File: src/rtl/fetch_stage_pkg.sv
// Shared types and constants for the instruction-fetch stage.
// Holds the FSM state encoding, the IF/ID payload and PC helpers.
package fetch_stage_pkg;

  localparam logic [31:0] DEFAULT_RESET_PC  = 32'h0000_3000;
  localparam logic [31:0] DEFAULT_NOP_INSTR = 32'h0000_0000;
  localparam logic [31:0] PC_STEP           = 32'h0000_0004;

  typedef enum logic [1:0] {
    S_REQ  = 2'b00,
    S_WAIT = 2'b01,
    S_HOLD = 2'b10
  } fetch_state_e;

  typedef struct packed {
    logic        valid;
    logic [31:0] pc;
    logic [31:0] instr;
  } if_id_t;

  function automatic logic [31:0] align_pc(input logic [31:0] pc);
    return {pc[31:2], 2'b00};
  endfunction

  // Sequential successor; wraps modulo 2^32.
  function automatic logic [31:0] seq_pc(input logic [31:0] pc);
    return pc + PC_STEP;
  endfunction

endpackage

File: src/rtl/fetch_stage_if_id_reg.sv
// IF/ID pipeline register: load, hold, flush and bubble for {valid, pc, instr}.
// Flush beats load; an unstalled register with nothing to load becomes a bubble.
module if_id_reg
  import fetch_stage_pkg::*;
#(
  parameter logic [31:0] NOP_INSTR = DEFAULT_NOP_INSTR
) (
  input  logic        clk,
  input  logic        reset,
  input  logic        load,
  input  logic        flush,
  input  logic        hold,
  input  logic [31:0] pc_in,
  input  logic [31:0] instr_in,
  output logic        valid,
  output logic [31:0] pc,
  output logic [31:0] instr
);

  if_id_t q_r;

  // IF/ID payload register with synchronous active-low reset
  always_ff @(posedge clk) begin
    if (!reset) begin
      q_r.valid <= 1'b0;
      q_r.pc    <= 32'h0000_0000;
      q_r.instr <= NOP_INSTR;
    end else if (flush) begin
      q_r.valid <= 1'b0;
      q_r.pc    <= q_r.pc;
      q_r.instr <= NOP_INSTR;
    end else if (load) begin
      q_r.valid <= 1'b1;
      q_r.pc    <= pc_in;
      q_r.instr <= instr_in;
    end else if (hold) begin
      q_r <= q_r;
    end else begin
      q_r.valid <= 1'b0;
      q_r.pc    <= q_r.pc;
      q_r.instr <= NOP_INSTR;
    end
  end

  assign valid = q_r.valid;
  assign pc    = q_r.pc;
  assign instr = q_r.instr;

endmodule

File: src/rtl/fetch_stage.sv
// Instruction-fetch stage: owns fetch PC, single-outstanding imem handshake,
// redirect/kill handling and the IF/ID register.
module fetch_stage
  import fetch_stage_pkg::*;
#(
  parameter logic [31:0] RESET_PC  = DEFAULT_RESET_PC,
  parameter logic [31:0] NOP_INSTR = DEFAULT_NOP_INSTR
) (
  input  logic        clk,
  input  logic        reset,
  input  logic        redirect_valid,
  input  logic [31:0] redirect_pc,
  input  logic        id_stall,
  output logic        imem_req,
  output logic [31:0] imem_addr,
  input  logic        imem_rvalid,
  input  logic [31:0] imem_rdata,
  output logic        if_id_valid,
  output logic [31:0] if_id_pc,
  output logic [31:0] if_id_instr
);

  fetch_state_e state_r, state_s;
  logic [31:0]  fetch_pc_r, fetch_pc_s;
  logic [31:0]  hold_buf_r, hold_buf_s;
  logic         kill_r, kill_s;
  logic         run_r;
  logic         can_accept_s;
  logic         ifid_load_s;
  logic         ifid_flush_s;
  logic [31:0]  ifid_instr_s;

  assign can_accept_s = !id_stall || !if_id_valid;

  // Next-state, fetch PC, kill and IF/ID control decode
  always_comb begin
    state_s      = state_r;
    fetch_pc_s   = fetch_pc_r;
    hold_buf_s   = hold_buf_r;
    kill_s       = kill_r;
    ifid_load_s  = 1'b0;
    ifid_flush_s = 1'b0;
    ifid_instr_s = imem_rdata;
    if (redirect_valid) begin
      fetch_pc_s   = align_pc(redirect_pc);
      ifid_flush_s = 1'b1;
      case (state_r)
        S_REQ: begin
          // run_r low means no strobe went out this cycle, so nothing to kill.
          if (run_r) begin
            kill_s  = 1'b1;
            state_s = S_WAIT;
          end else begin
            kill_s  = 1'b0;
            state_s = S_REQ;
          end
        end
        S_WAIT: begin
          if (imem_rvalid) begin
            kill_s  = 1'b0;
            state_s = S_REQ;
          end else begin
            kill_s  = 1'b1;
            state_s = S_WAIT;
          end
        end
        S_HOLD: begin
          // Nothing outstanding: drop the buffered word and refetch directly.
          kill_s  = 1'b0;
          state_s = S_REQ;
        end
        default: begin
          kill_s  = 1'b0;
          state_s = S_REQ;
        end
      endcase
    end else begin
      case (state_r)
        S_REQ: begin
          if (run_r) begin
            state_s = S_WAIT;
          end else begin
            state_s = S_REQ;
          end
        end
        S_WAIT: begin
          if (!imem_rvalid) begin
            state_s = S_WAIT;
          end else if (kill_r) begin
            kill_s  = 1'b0;
            state_s = S_REQ;
          end else if (can_accept_s) begin
            ifid_load_s  = 1'b1;
            ifid_instr_s = imem_rdata;
            fetch_pc_s   = seq_pc(fetch_pc_r);
            state_s      = S_REQ;
          end else begin
            hold_buf_s = imem_rdata;
            state_s    = S_HOLD;
          end
        end
        S_HOLD: begin
          if (can_accept_s) begin
            ifid_load_s  = 1'b1;
            ifid_instr_s = hold_buf_r;
            fetch_pc_s   = seq_pc(fetch_pc_r);
            state_s      = S_REQ;
          end else begin
            state_s = S_HOLD;
          end
        end
        default: begin
          kill_s  = 1'b0;
          state_s = S_REQ;
        end
      endcase
    end
  end

  // FSM state, fetch PC, hold buffer and kill flag registers
  always_ff @(posedge clk) begin
    if (!reset) begin
      state_r    <= S_REQ;
      fetch_pc_r <= RESET_PC;
      hold_buf_r <= NOP_INSTR;
      kill_r     <= 1'b0;
      run_r      <= 1'b0;
    end else begin
      state_r    <= state_s;
      fetch_pc_r <= fetch_pc_s;
      hold_buf_r <= hold_buf_s;
      kill_r     <= kill_s;
      run_r      <= 1'b1;
    end
  end

  // Strobe is suppressed in the cycle following a reset edge.
  assign imem_req  = (state_r == S_REQ) && run_r;
  assign imem_addr = fetch_pc_r;

  if_id_reg #(
    .NOP_INSTR (NOP_INSTR)
  ) u_if_id_reg (
    .clk      (clk),
    .reset    (reset),
    .load     (ifid_load_s),
    .flush    (ifid_flush_s),
    .hold     (id_stall),
    .pc_in    (fetch_pc_r),
    .instr_in (ifid_instr_s),
    .valid    (if_id_valid),
    .pc       (if_id_pc),
    .instr    (if_id_instr)
  );

endmodule

File: config.mk
export PLATFORM = ihp-sg13g2
export DESIGN_NAME = fetch_stage
export DESIGN_NICKNAME = d
export VERILOG_FILES = /design/src/rtl/fetch_stage_pkg.sv /design/src/rtl/fetch_stage_if_id_reg.sv /design/src/rtl/fetch_stage.sv
export SDC_FILE = /design/constraint.sdc
export NUM_CORES = 1
export LEC_CHECK = 0
export BUFFER_PORTS_ARGS = -buffer_cell sg13g2_buf_4
export CAP_MARGIN = 20
export CELL_PAD_IN_SITES_DETAIL_PLACEMENT = 0
export CELL_PAD_IN_SITES_GLOBAL_PLACEMENT = 1
export CORE_ASPECT_RATIO = 0.8
export CORE_MARGIN = 30
export CORE_UTILIZATION = 44
export CTS_BUF_LIST = sg13g2_buf_4
export CTS_CLUSTER_DIAMETER = 30
export DETAILED_ROUTE_END_ITERATION = 10
export PLACE_DENSITY_LB_ADDON = 0.1
export SETUP_SLACK_MARGIN = 0.1
export SYNTH_ARGS = -nofsm -noshare
export SYNTH_HDL_FRONTEND = slang
export SYNTH_SLANG_ARGS = --single-unit
File: constraint.sdc
create_clock -name clk -period 1.8 [get_ports clk]
set_clock_uncertainty 0.2 [all_clocks]
set_input_delay 0.36 -clock clk [delete_from_list [all_inputs] [get_ports clk]]
set_output_delay 0.36 -clock clk [all_outputs]
set_load 0.01 [all_outputs]
==> results of run 1 <==
==> repair_timing <==
action / in CTS / in global routing
hold buffers: 57 / 2
setup endpoints to repair: 0 / 31
hold endpoints to repair: 57 / 2
gates resized for setup: 0 / 3
setup buffers: 0 / 2
==> worst paths after layout <==
kind	cells past startpoint	to	slack, ns
max	8	hold_buf_r[12]	0.20
min	4	kill_r	0.06
max reg2reg	8	hold_buf_r[12]	0.20
min reg2reg	2	hold_buf_r[29]	0.11
==> layout by cell type (no fill, tap or decap), types with 8 or more instances in the layout <==
cell type / netlist / layout
buf_2: 19 / 11
o21ai_1: 32 / 32
and2_1: 9 / 8
buf_1: 37 / 103
a21o_1: 32 / 32
nor3_1: 17 / 17
tiehi: 1 / 129
a21oi_1: 88 / 88
dfrbpq_1: 129 / 129
buf_4: 8 / 209
dlygate4sd3_1: 0 / 59
nand2b_1: 69 / 69
nor2_1: 41 / 41
nand3_1: 12 / 12
nand2_1: 82 / 82
nand4_1: 13 / 13
a22oi_1: 35 / 35
nor4_1: 14 / 14
xnor2_1: 16 / 16
inv_1: 9 / 10
==> kinds of logic after synthesis <==
logic type,after synthesis,share of synthesized area
AOI/OAI and AO/OA,189,0.161
DFF,129,0.535
muxes,3,0.00461
and+or+nand+nor,287,0.215
other,2,0.00123
xor gates and xnor gates,19,0.0234
buffers and inverters,77,0.0593
==> metal layers <==
layer | vias to the layer above | wire [um] | GRT usage
Metal5 | - | 52 | 0
Metal4 | 7 | 646 | 0
Metal3 | 133 | 13300 | 0.130
Metal2 | 2874 | 16300 | 0.193
Metal1 | 3315 | - | -
==> registers in the layout (all words and copies together) (netlist names) <==
register / cells
run_r: 1
u_if_id_reg.instr: 32
kill_r: 1
hold_buf_r: 32
u_if_id_reg.valid: 1
state_r: 2
u_if_id_reg.pc: 30
imem_addr: 30
==> power by group through the flow <==
stage                     Sequential, mW  Clock (mW)  Combinational (mW)
final                               3.98        1.74               0.513
after global routing                3.99        1.92               0.560
after CTS                           3.98        1.77               0.507
after detailed placement            4.03           0               0.424
after global placement              4.02           0               0.414
after floorplan                     4.02           0               0.191
==> cells in the mapped netlist, types with 7 or more instances <==
| master | n |
|---|---|
| a21o_1 | 32 |
| a21oi_1 | 88 |
| a22oi_1 | 35 |
| and2_1 | 9 |
| and4_1 | 7 |
| buf_1 | 37 |
| buf_2 | 19 |
| buf_4 | 8 |
| dfrbpq_1 | 129 |
| inv_1 | 9 |
| nand2_1 | 82 |
| nand2b_1 | 69 |
| nand3_1 | 12 |
| nand4_1 | 13 |
| nor2_1 | 41 |
| nor3_1 | 17 |
| nor4_1 | 14 |
| o21ai_1 | 32 |
| xnor2_1 | 16 |
==> final cells by class <==
type | instances | area, sq um
clock inverters | 1 | 5.44
repair buffers | 338 | 4250
tie cells | 133 | 965
clock buffers | 49 | 711
multi-input cells | 498 | 4770
inverters | 9 | 49.0
fillers | 1347 | 9190
flip-flops and latches | 129 | 6320
==> critical path, stage by stage (launching register included) <==
cell	delay (ns)
dfrbpq_1	0.24
nand2b_1	0.13
nor3_2	0.17
and2_2	0.22
buf_8	0.10
buf_1	0.14
buf_1	0.12
nand2_1	0.07
a21oi_1	0.08
==> stage by stage <==
stage / instances / hold WS [ns] / worst slack [ns] / util
after global routing: 1157 / 0.00965 / 0.0942 / 0.650
after detailed placement: 1046 / 0.0991 / 0.0184 / 0.585
after floorplan: 837 / 0.0724 / 0.338 / -
after global placement: 1042 / 0.0870 / 0.123 / 0.584
after CTS: 1153 / 0.00186 / 0.155 / 0.648
final: 1157 / 0.0564 / 0.201 / 0.650
==> summary.txt, run 1 <==
Status
  – Status: complete, but fails checks
  – Failing checks: fanout limit

Pwr
  – Clock power frac: 0.279
  – Combinational power share: 0.082
  – Final total power: 6.24 mW
  – Cell Pwr Density: 365 nW/um^2
  – Switching power: 1.03 mW
  – Static leakage: a little under 700 nW
  – Max VDD drop: between 0.005 and 0.006 V
  – Cell Int Power: roughly 5.2 mW
  – Sw frac: 0.165
  – Seq pwr share: 0.639

STA
  – Slew Viols, Final: 0
  – Final Hold Fails: 0
  – Worst-margin pin slew: about 0.3 ns
  – Tcrit/Tclk final: 0.889
  – Setup TNS: 0 ns
  – Slew margin rel.: 0.880
  – RSZ-0062 raised after global routing: no
  – Fin crit period: between 1.5 and 2 ns
  – Max-fanout violation count: 1
  – Fmax: between 600 and 700 MHz
  – Final setup fails: 0

GRT
  – Vias in the first global route: ~6600
  – Largest net degree at the start of global routing: 17
  – Gr usage total: 0.0789
  – Grt ovf: 0
  – First-pass GRT wire length: about 45 mm
  – Initial antenna violation count: 0

Logic synthesis
  – Post-synth top area cell: dfrbpq_1
  – Synth Cell Area: between 10000 and 15000 sq um
  – Top cells by area, synth: dfrbpq_1 54%, a21oi_1 6.8%, nand2b_1 5.3%
  – Cell variety after synth: 33
  – Register area share after synthesis: 0.535
  – Main synth FF type: dfrbpq_1
  – Yosys warnings: 1
  – Syn Inst Count: 706
  – Seq cells post-synth: 129
  – Syn_area_per_cell: about 17 sq um
  – Top cell type's share of synthesized area: 0.535

Clock network
  – H-tree depth: 5
  – CTS tree: built
  – Root buffer cell: buf_4
  – Clock transition at path regs: approximately 0.040 ns
  – Clock latency on the worst-skew pair: ~0.38 ns
  – Clk sink count: 129
  – Clk buf depth: 3
  – Num CTS Buffers: 49

Critical path
  – Reg2reg start: state_r[0]
  – Critical Path Start: state_r[0]
  – Crit end category: flop
  – Worst Path Required: approximately 1.9 ns
  – Setup CP Type: flop to flop
  – CP startpoint kind: flop
  – Worst EP arrival: between 1.5 and 2 ns
  – Crit Path Max Fanout: 8

Drt
  – Vias: 6329
  – WL per Instance: 26.1 um
  – Number of remaining DRC errors: 0
  – First drt pass iteration count: 5
  – Total Wirelength: ~30 mm
  – 1st-iter DRT viols: 324
  – Post-route ant nets: 0
  – DR vias/cell: between 5 and 6

Run
  – Max-cap violations: 0

Placement
  – Number of I/O port buffers: 160
  – Routability cong.: roughly 0.53
  – DP HPWL: between 20 and 25 mm
  – Placed cell area: 15400 sq um

Die
  – Tap cells: 0
  – Die Area: 50200 sq um
  – Die Span Y: 207 um
  – Die X: around 240 um
  – Ports: about 170
  – Cell row count: 38
  – Initial Utilization: 0.449
  – Core ar.: 26300 sq um

Final layout
  – Share of cells above drive strength 1: 0.199
  – Design area: around 17000 sq um
  – P&R area growth vs syn: 44.6%
  – Final #Nets: 1227
  – ANT cells: 0

Min path
  – Hold_sp: imem_rvalid
  – Worst Hold Class: input pin to flop
No activity file was read; power rests on OpenSTA's default activity.
==> run 2, diff against run 1 <==
Settings changed: ABC_AREA from default to 1, CORE_MARGIN 30 to 24, CORE_UTILIZATION 44 to 43.
==> run 2 against run 1 <==
The run ends with fanout limit, setup timing unresolved. Sequential share of layout area shrank 0.50 points. Critical path depth grew 8. Setup slack lost 0.72 ns. Register-to-register slack lost 0.72 ns. Routed wire length shrank 5.0%. Cell area grew 1.4%. Utilization shrank 0.083 points. Critical path type unchanged. Critical endpoint is now imem_addr[27].
==> summary.txt, run 2 <==
Clock network
  – Root buffer cell: buf_4
  – CTS tree: built
  – Clk sink count: 129 (unchanged)
  – H-tree depth: 5 (unchanged)
  – Clock latency on the worst-skew pair: 0.38 ns (about the same)
  – Clk buf depth: 3 (unchanged)
  – Clock transition at path regs: 0.04 ns (about the same)
  – Num CTS Buffers: 49 (unchanged)

GRT
  – Vias in the first global route: 6645 (+1.2%)
  – Largest net degree at the start of global routing: 17 (unchanged)
  – Grt ovf: 0 (unchanged)
  – Gr usage total: 0.0813 (+0.00234)
  – Initial antenna violation count: 0 (unchanged)
  – First-pass GRT wire length: 43.6 mm (-4.3%)

Final layout
  – P&R area growth vs syn: 45.8%
  – Final #Nets: 1316 (+7.3%)
  – Top Registers: hold_buf_r x32, u_if_id_reg.instr x32
  – ANT cells: 0 (unchanged)
  – Final Util: 0.649 (-0.000830)
  – Design area: 17300 sq um (+1.4%)
  – Most frequent cells in the layout: 216 x buf_4, 148 x nand2_1, 129 x tiehi, 126 x dfrbpq_1, 125 x a21oi_1
  – Share of cells above drive strength 1: 0.225 (+0.0257)
  – Filler cell count: 1441 (+7.0%)
  – Commonest non-fill, non-tap cell in the layout: buf_4

Critical path
  – R2R depth: 16 (+8)
  – Crit Path Max Fanout: 3 (-5)
  – Worst path bufs/invs: 3 (unchanged)
  – Most frequent CP cell: nor3_2
  – Cell family with most CP delay: simple AND/OR/NAND/NOR gates
  – Reg2reg start: imem_addr[3]
  – Critical register-to-register path endpoint: imem_addr[27]
  – Worst path slowest cell: dfrbpq_2
  – Worst Path Required: 1.85 ns (about the same)
  – Crit path largest cell delay: 0.19 ns (-0.05 ns)
  – Crit end category: flop
  – CP startpoint kind: flop
  – Worst EP arrival: 2.37 ns (+0.72 ns)
  – Setup CP Type: flop to flop
  – Worst R2R Setup Slack: -0.52 ns (-0.72 ns)
  – Critical Path, Cell by Cell: buf_2, nand3_1, nor3_2, nand4_1, nor3_2, nand4_1, buf_2, nor3_2, nand4_1, nor3_2, nand4_1, nor3_2, inv_1, nand2_1, nand3_1, a21oi_2

Logic synthesis
  – Top cells by area, synth: dfrbpq_1 53%, a21oi_1 9.5%, nand2_1 9.2%
  – Syn_area_per_cell: 15.1 sq um (-9.4%)
  – Cell variety after synth: 24 (-27%)
  – Top cell type's share of synthesized area: 0.532 (-0.00321)
  – Top cells by count, synth: 151 x nand2_1, 129 x dfrbpq_1, 125 x a21oi_1, 103 x o21ai_1, 75 x inv_1
  – Most numerous cell in the Yosys netlist: nand2_1
  – Register area share after synthesis: 0.532 (-0.00321)
  – Post-synth top area cell: dfrbpq_1
  – Yosys warnings: 1 (unchanged)
  – Synth Cell Area: 11900 sq um (+0.60%)
  – Syn Inst Count: 784 (+11%)
  – Seq cells post-synth: 129 (unchanged)
  – Main synth FF type: dfrbpq_1

Drt
  – WL per Instance: 23.0 um (-12%)
  – Number of remaining DRC errors: 0 (unchanged)
  – Vias: 6468 (+2.2%)
  – Total Wirelength: 28.7 mm (-5.0%)
  – Post-route ant nets: 0 (unchanged)
  – DR vias/cell: 5.19 (-5.2%)
  – First drt pass iteration count: 4 (-1)
  – 1st-iter DRT viols: 239 (-26%)

Die
  – Tap cells: 0 (unchanged)
  – Core ar.: 26700 sq um (+1.6%)
  – Cell row count: 38 (unchanged)
  – Die Span Y: 197 um (-4.8%)
  – Initial Utilization: 0.445 (-0.00432)
  – Die X: 234 um (-3.8%)
  – Ports: 167 (unchanged)
  – Die Area: 46000 sq um (-8.4%)

STA
  – Fin crit period: 2.32 ns (+0.723 ns)
  – Tcrit/Tclk final: 1.29 (+0.402)
  – RSZ-0062 raised after global routing: yes
  – Setup TNS: -5.24 ns (-5.24 ns)
  – Final setup margin: -0.522 ns (-0.723 ns)
  – Worst-margin pin slew: 0.274 ns (-0.0263 ns)
  – Final Hold Fails: 0 (unchanged)
  – Slew margin rel.: 0.891 (+0.0105)
  – Final setup fails: 16 (+16)
  – Hold_ws: 0.0249 ns (-0.0315 ns)
  – Slew Viols, Final: 0 (unchanged)
  – Max-fanout violation count: 1 (unchanged)
  – Fmax: 431 MHz (-31%)

Pwr
  – Max VDD drop: 0.0111 V (+120%)
  – Cell Pwr Density: 369 nW/um^2 (+1.1%)
  – Static leakage: 690 nW (+0.80%)

Min path
  – WHS Endpoint: u_if_id_reg.instr[26]
  – Worst Hold Class: input pin to flop
  – Hold path cells: 3 (-1)
  – Hold_sp: imem_rdata[26]

Placement
  – DP HPWL: 22.9 mm (-4.4%)
  – Placed cell area: 16100 sq um (+4.4%)
  – Number of I/O port buffers: 160 (unchanged)
  – Routability cong.: 0.556 (+4.2%)

Status
  – Failing checks: fanout limit, setup timing
  – Status: complete, but fails checks

Run
  – Max-cap violations: 0 (unchanged)
run 2: cell types whose count changed after synthesis, moves of 19 or more:
cell / change
buf_1: +23
inv_1: +66
nand2b_1: -64
nor2_1: -26
a21oi_1: +37
nand2_1: +69
o21ai_1: +71
buf_2: -19
run 2: cell type report:
type	instances	area, sq um	share of cell area
clock buffer	49	711	0.0411
clock inverter	2	10.9	0.000628
inverter	75	415	0.0240
multi-input combinational	516	4700	0.272
sequential	129	6330	0.365
tie	133	965	0.0557
timing repair buffer	343	4190	0.242
run 2: worst reg2reg max path, stage by stage, from the launching register on:
cell and delay, ns:
dfrbpq_2 0.19, buf_2 0.08, nand3_1 0.10, nor3_2 0.10
nand4_1 0.17, nor3_2 0.14, nand4_1 0.13, buf_2 0.11
nor3_2 0.10, nand4_1 0.17, nor3_2 0.12, nand4_1 0.16
nor3_2 0.15, inv_1 0.07, nand2_1 0.04, nand3_1 0.11
a21oi_2 0.07
run 2: cells by family after synthesis:
logic type,share of synthesized area
buffers and inverters,0.0742
AO/OA/AOI/OAI,0.233
other,0.00122
XOR/XNOR,0.00367
flip-flops,0.532
AND/OR/NAND/NOR,0.156
run 2: power breakdown:
part / internal, mW / total (mW) / switching, mW
Clock: 0.995 / 1.79 / 0.792
Combinational: 0.285 / 0.576 / 0.292
Sequential: 3.99 / 4.03 / 0.0431
run 2: per-layer routing:
metal,routed length [um],up-vias,track usage
Metal3,13200,51,0.138
Metal1,-,3552,-
Metal4,302,0,0
Metal5,0,-,0
Metal2,15200,2865,0.193
run 2: per-stage QoR:
stage,std cells,total power [mW],worst slack (ns)
floorplan,915,4.31,-0.449
global placement,1156,4.61,-0.418
detailed placement,1156,4.61,-0.496
CTS,1227,6.40,-0.457
global route,1247,6.63,-0.715
finish,1247,6.40,-0.522
run 2: worst max path at each step:
stage,startpoint,endpoint,slack [ns],cells past startpoint
finish,imem_addr[3],imem_addr[27],-0.52,16
detailed placement,imem_addr[2],imem_addr[27],-0.50,15
CTS,imem_addr[3],imem_addr[27],-0.46,15
floorplan,imem_addr[3],imem_addr[27],-0.45,14
global route,imem_addr[3],imem_addr[31],-0.71,16
global placement,imem_addr[2],imem_addr[27],-0.42,15
run 2: timing repair:
item,4_1_cts,5_1_grt
gates resized for setup,8,12
hold endpoints to repair,8,10
setup buffers,12,10
pin swaps,2,7
setup endpoints to repair,38,79
hold buffers,8,10
==> run 3, diff against run 2 <==
Settings changed: CORE_UTILIZATION 43 to 44, SYNTH_HIERARCHICAL from default to 1.
==> run 3 against run 2 <==
The run still ends with fanout limit, setup timing unresolved. Count of clock-buffer cells in the layout unchanged. Setup slack worse by 0.19 ns. Routed wire length up 8.8%. Final cell count up 11%. Total power up 0.72%. Maximum frequency down 7.6%. Via count up 8.3%. Global-route usage up 0.41 points. Cell area up 7.7%. Critical path type unchanged. Largest power group unchanged.
==> summary.txt, run 3 <==
Final layout
  – Share of cells above drive strength 1: 0.238 (+0.0139)
  – P&R area growth vs syn: 44.2%
  – Design area: 18700 sq um (+7.7%)
  – Most frequent cells in the layout: 220 x buf_4, 147 x nand2_1, 140 x buf_1, 131 x tiehi, 127 x dfrbpq_1
  – Top Registers: hold_buf_r x32, u_if_id_reg/instr x32, u_if_id_reg/pc x32
  – ANT cells: 0 (unchanged)
  – Final #Nets: 1454 (+10%)
  – Commonest non-fill, non-tap cell in the layout: buf_4
  – Final cell count without fillers: 1388 (+11%)

Clock network
  – Clk buf depth: 3 (unchanged)
  – H-tree depth: 5 (unchanged)
  – Clk sink count: 131 (+1.6%)
  – CTS tree: built
  – Root buffer cell: buf_4
  – Clock transition at path regs: 0.04 ns (about the same)
  – Clock latency on the worst-skew pair: 0.40 ns (+0.02 ns)
  – Num CTS Buffers: 49 (unchanged)

Logic synthesis
  – Syn Inst Count: 881 (+12%)
  – Top cells by count, synth: 153 x nand2_1, 131 x dfrbpq_1, 124 x a21oi_1, 97 x inv_1, 54 x nand3_1
  – Register area share after synthesis: 0.496 (-0.0359)
  – Top cells by area, synth: dfrbpq_1 50%, a21oi_1 8.7%, nand2_1 8.6%
  – Top cell type's share of synthesized area: 0.496 (-0.0359)
  – Most numerous cell in the Yosys netlist: nand2_1
  – Main synth FF type: dfrbpq_1
  – Cell variety after synth: 30 (+25%)
  – Synth Cell Area: 12900 sq um (+8.9%)
  – Seq cells post-synth: 131 (+1.6%)
  – Yosys warnings: 4 (+3)
  – Syn_area_per_cell: 14.7 sq um (-3.1%)
  – Post-synth top area cell: dfrbpq_1

Die
  – Die X: 240 um (+2.5%)
  – Core ar.: 28200 sq um (+5.8%)
  – Die Span Y: 201 um (+2.4%)
  – Die Area: 48300 sq um (+5.0%)
  – Ports: 167 (unchanged)
  – Tap cells: 0 (unchanged)
  – Cell row count: 39 (+2.6%)
  – Initial Utilization: 0.458 (+0.0129)

Drt
  – DR vias/cell: 5.05 (-2.7%)
  – First drt pass iteration count: 5 (+1)
  – 1st-iter DRT viols: 213 (-11%)
  – Total Wirelength: 31.2 mm (+8.8%)
  – Vias: 7004 (+8.3%)
  – WL per Instance: 22.5 um (-2.2%)
  – Number of remaining DRC errors: 0 (unchanged)
  – Post-route ant nets: 0 (unchanged)

Critical path
  – Crit path largest cell delay: 0.19 ns (about the same)
  – Crit end category: flop
  – CP startpoint kind: flop
  – Crit Path Max Fanout: 3 (unchanged)
  – Worst Path Required: 1.87 ns (+0.02 ns)
  – Cell family with most CP delay: buffers and inverters
  – Worst EP arrival: 2.58 ns (+0.21 ns)
  – Setup CP Type: flop to flop
  – Most frequent CP cell: buf_1
  – Worst path slowest cell: dfrbpq_2
  – Worst path bufs/invs: 23 (+20)

Pwr
  – Cell Int Power: 5.35 mW (+1.5%)
  – Clock power frac: 0.275 (-0.004)
  – Static leakage: 711 nW (+3.0%)
  – Cell Pwr Density: 345 nW/um^2 (-6.5%)
  – Seq pwr share: 0.633 (+0.003)
  – Sw frac: 0.170 (-0.00601)
  – Combinational power share: 0.093 (+0.003)
  – Max VDD drop: 0.00609 V (-45%)
  – Switching power: 1.10 mW (-2.7%)

GRT
  – Vias in the first global route: 7345 (+11%)
  – Largest net degree at the start of global routing: 17 (unchanged)
  – First-pass GRT wire length: 48.0 mm (+10%)
  – Grt ovf: 0 (unchanged)
  – Initial antenna violation count: 0 (unchanged)
  – Gr usage total: 0.0854 (+0.00410)

STA
  – Worst-margin pin slew: 0.271 ns (-0.00350 ns)
  – Slew margin rel.: 0.892 (+0.00139)
  – Hold_ws: 0.0317 ns (+0.00683 ns)
  – Final setup margin: -0.713 ns (-0.191 ns)
  – Max-fanout violation count: 1 (unchanged)
  – Fmax: 398 MHz (-7.6%)
  – Fin crit period: 2.51 ns (+0.191 ns)
  – Final setup fails: 19 (+3)
  – Tcrit/Tclk final: 1.40 (+0.106)
  – RSZ-0062 raised after global routing: yes
  – Slew Viols, Final: 0 (unchanged)
  – Final Hold Fails: 0 (unchanged)

Placement
  – DP HPWL: 24.4 mm (+6.4%)
  – Placed cell area: 16800 sq um (+4.9%)
  – Dpl cells: 1256 (+8.7%)
  – Routability cong.: 0.529 (-4.8%)
  – Number of I/O port buffers: 162 (+1.3%)

Status
  – Status: complete, but fails checks
  – Failing checks: fanout limit, setup timing

Run
  – Max-cap violations: 0 (unchanged)

Min path
  – Worst Hold Class: input pin to flop
run 3: cell types whose count changed after synthesis, sizes merged, moves of 4 or more:
cell / previous run / this run
a21o: 28 / 33
a22oi: 25 / 21
inv: 75 / 99
nand2: 151 / 157
nand2b: 5 / 41
nand3: 25 / 54
nand4: 11 / 3
nor2: 15 / 49
nor2b: 3 / 33
nor3: 15 / 11
o21ai: 103 / 46
run 3: worst paths after layout:
| path | depth (start not counted) | end | slack (ns) | start |
|---|---|---|---|---|
| setup / recovery | 29 | imem_addr[6] | -0.71 | imem_addr[3] |
| hold / removal | 3 | state_r[0] | 0.03 | imem_rvalid |
| setup reg to reg | 29 | imem_addr[6] | -0.71 | imem_addr[3] |
| hold reg to reg | 2 | hold_buf_r[9] | 0.09 | hold_buf_r[9] |
run 3: cell type report:
type                            instances  area [sq um]
Sequential cell                       131          6420
Multi-Input combinational cell        585          5440
Fill cell                            1512          9580
Tie cell                              135           980
Clock buffer                           49           711
Timing Repair Buffer                  384          4490
Clock inverter                          5          27.2
Inverter                               99           572
run 3: cells by family (layout without fill, tap and decap cells):
family,Yosys count,in the layout,share of synthesized area
xor+xnor,4,4,0.00449
compound gates,230,230,0.176
flops,131,131,0.496
other cells,3,135,0.00168
buf+inv,162,537,0.0854
simple gates,351,351,0.236
run 3: metrics by stage:
| stage | setup TNS [ns] | util | power (mW) | setup slack (ns) |
|---|---|---|---|---|
| after floorplan | -4.62 | - | 4.39 | -0.681 |
| after global placement | -3.80 | 0.596 | 4.65 | -0.540 |
| after detailed placement | -4.29 | 0.596 | 4.65 | -0.593 |
| after CTS | -7.17 | 0.649 | 6.46 | -0.605 |
| after global routing | -12.45 | 0.661 | 6.70 | -0.887 |
| final | -9.40 | 0.661 | 6.44 | -0.713 |
run 3: power by group through the flow:
stage	Clock (mW)	Sequential [mW]	Combinational (mW)
floorplan	0	4.12	0.266
global placement	0	4.11	0.534
detailed placement	0	4.12	0.538
CTS	1.81	4.07	0.583
global route	1.96	4.08	0.659
finish	1.77	4.08	0.596
run 3: worst reg2reg max path, delay by kind of cell, from the launching register on:
| family | cells | stage delay (ns) |
|---|---|---|
| buf+inv | 23 | 1.55 |
| simple gates | 5 | 0.39 |
| flops | 1 | 0.19 |
| compound gates | 1 | 0.06 |
run 3: repair_timing:
| action | 4_1_cts | 5_1_grt |
|---|---|---|
| endpoints found under the setup margin | 34 | 109 |
| setup buffers | 35 | 11 |
| pin swaps | 8 | 9 |
| hold buffers | 27 | 5 |
| endpoints found under the hold margin | 31 | 5 |
| gates resized for setup | 11 | 42 |
run 3: per-layer routing:
metal   GRT usage  vias to the layer above  wire, um
Metal3      0.144                       97     14100
Metal4          0                        0       468
Metal1          -                     3851         -
Metal5          0                        -         0
Metal2      0.204                     3056     16700
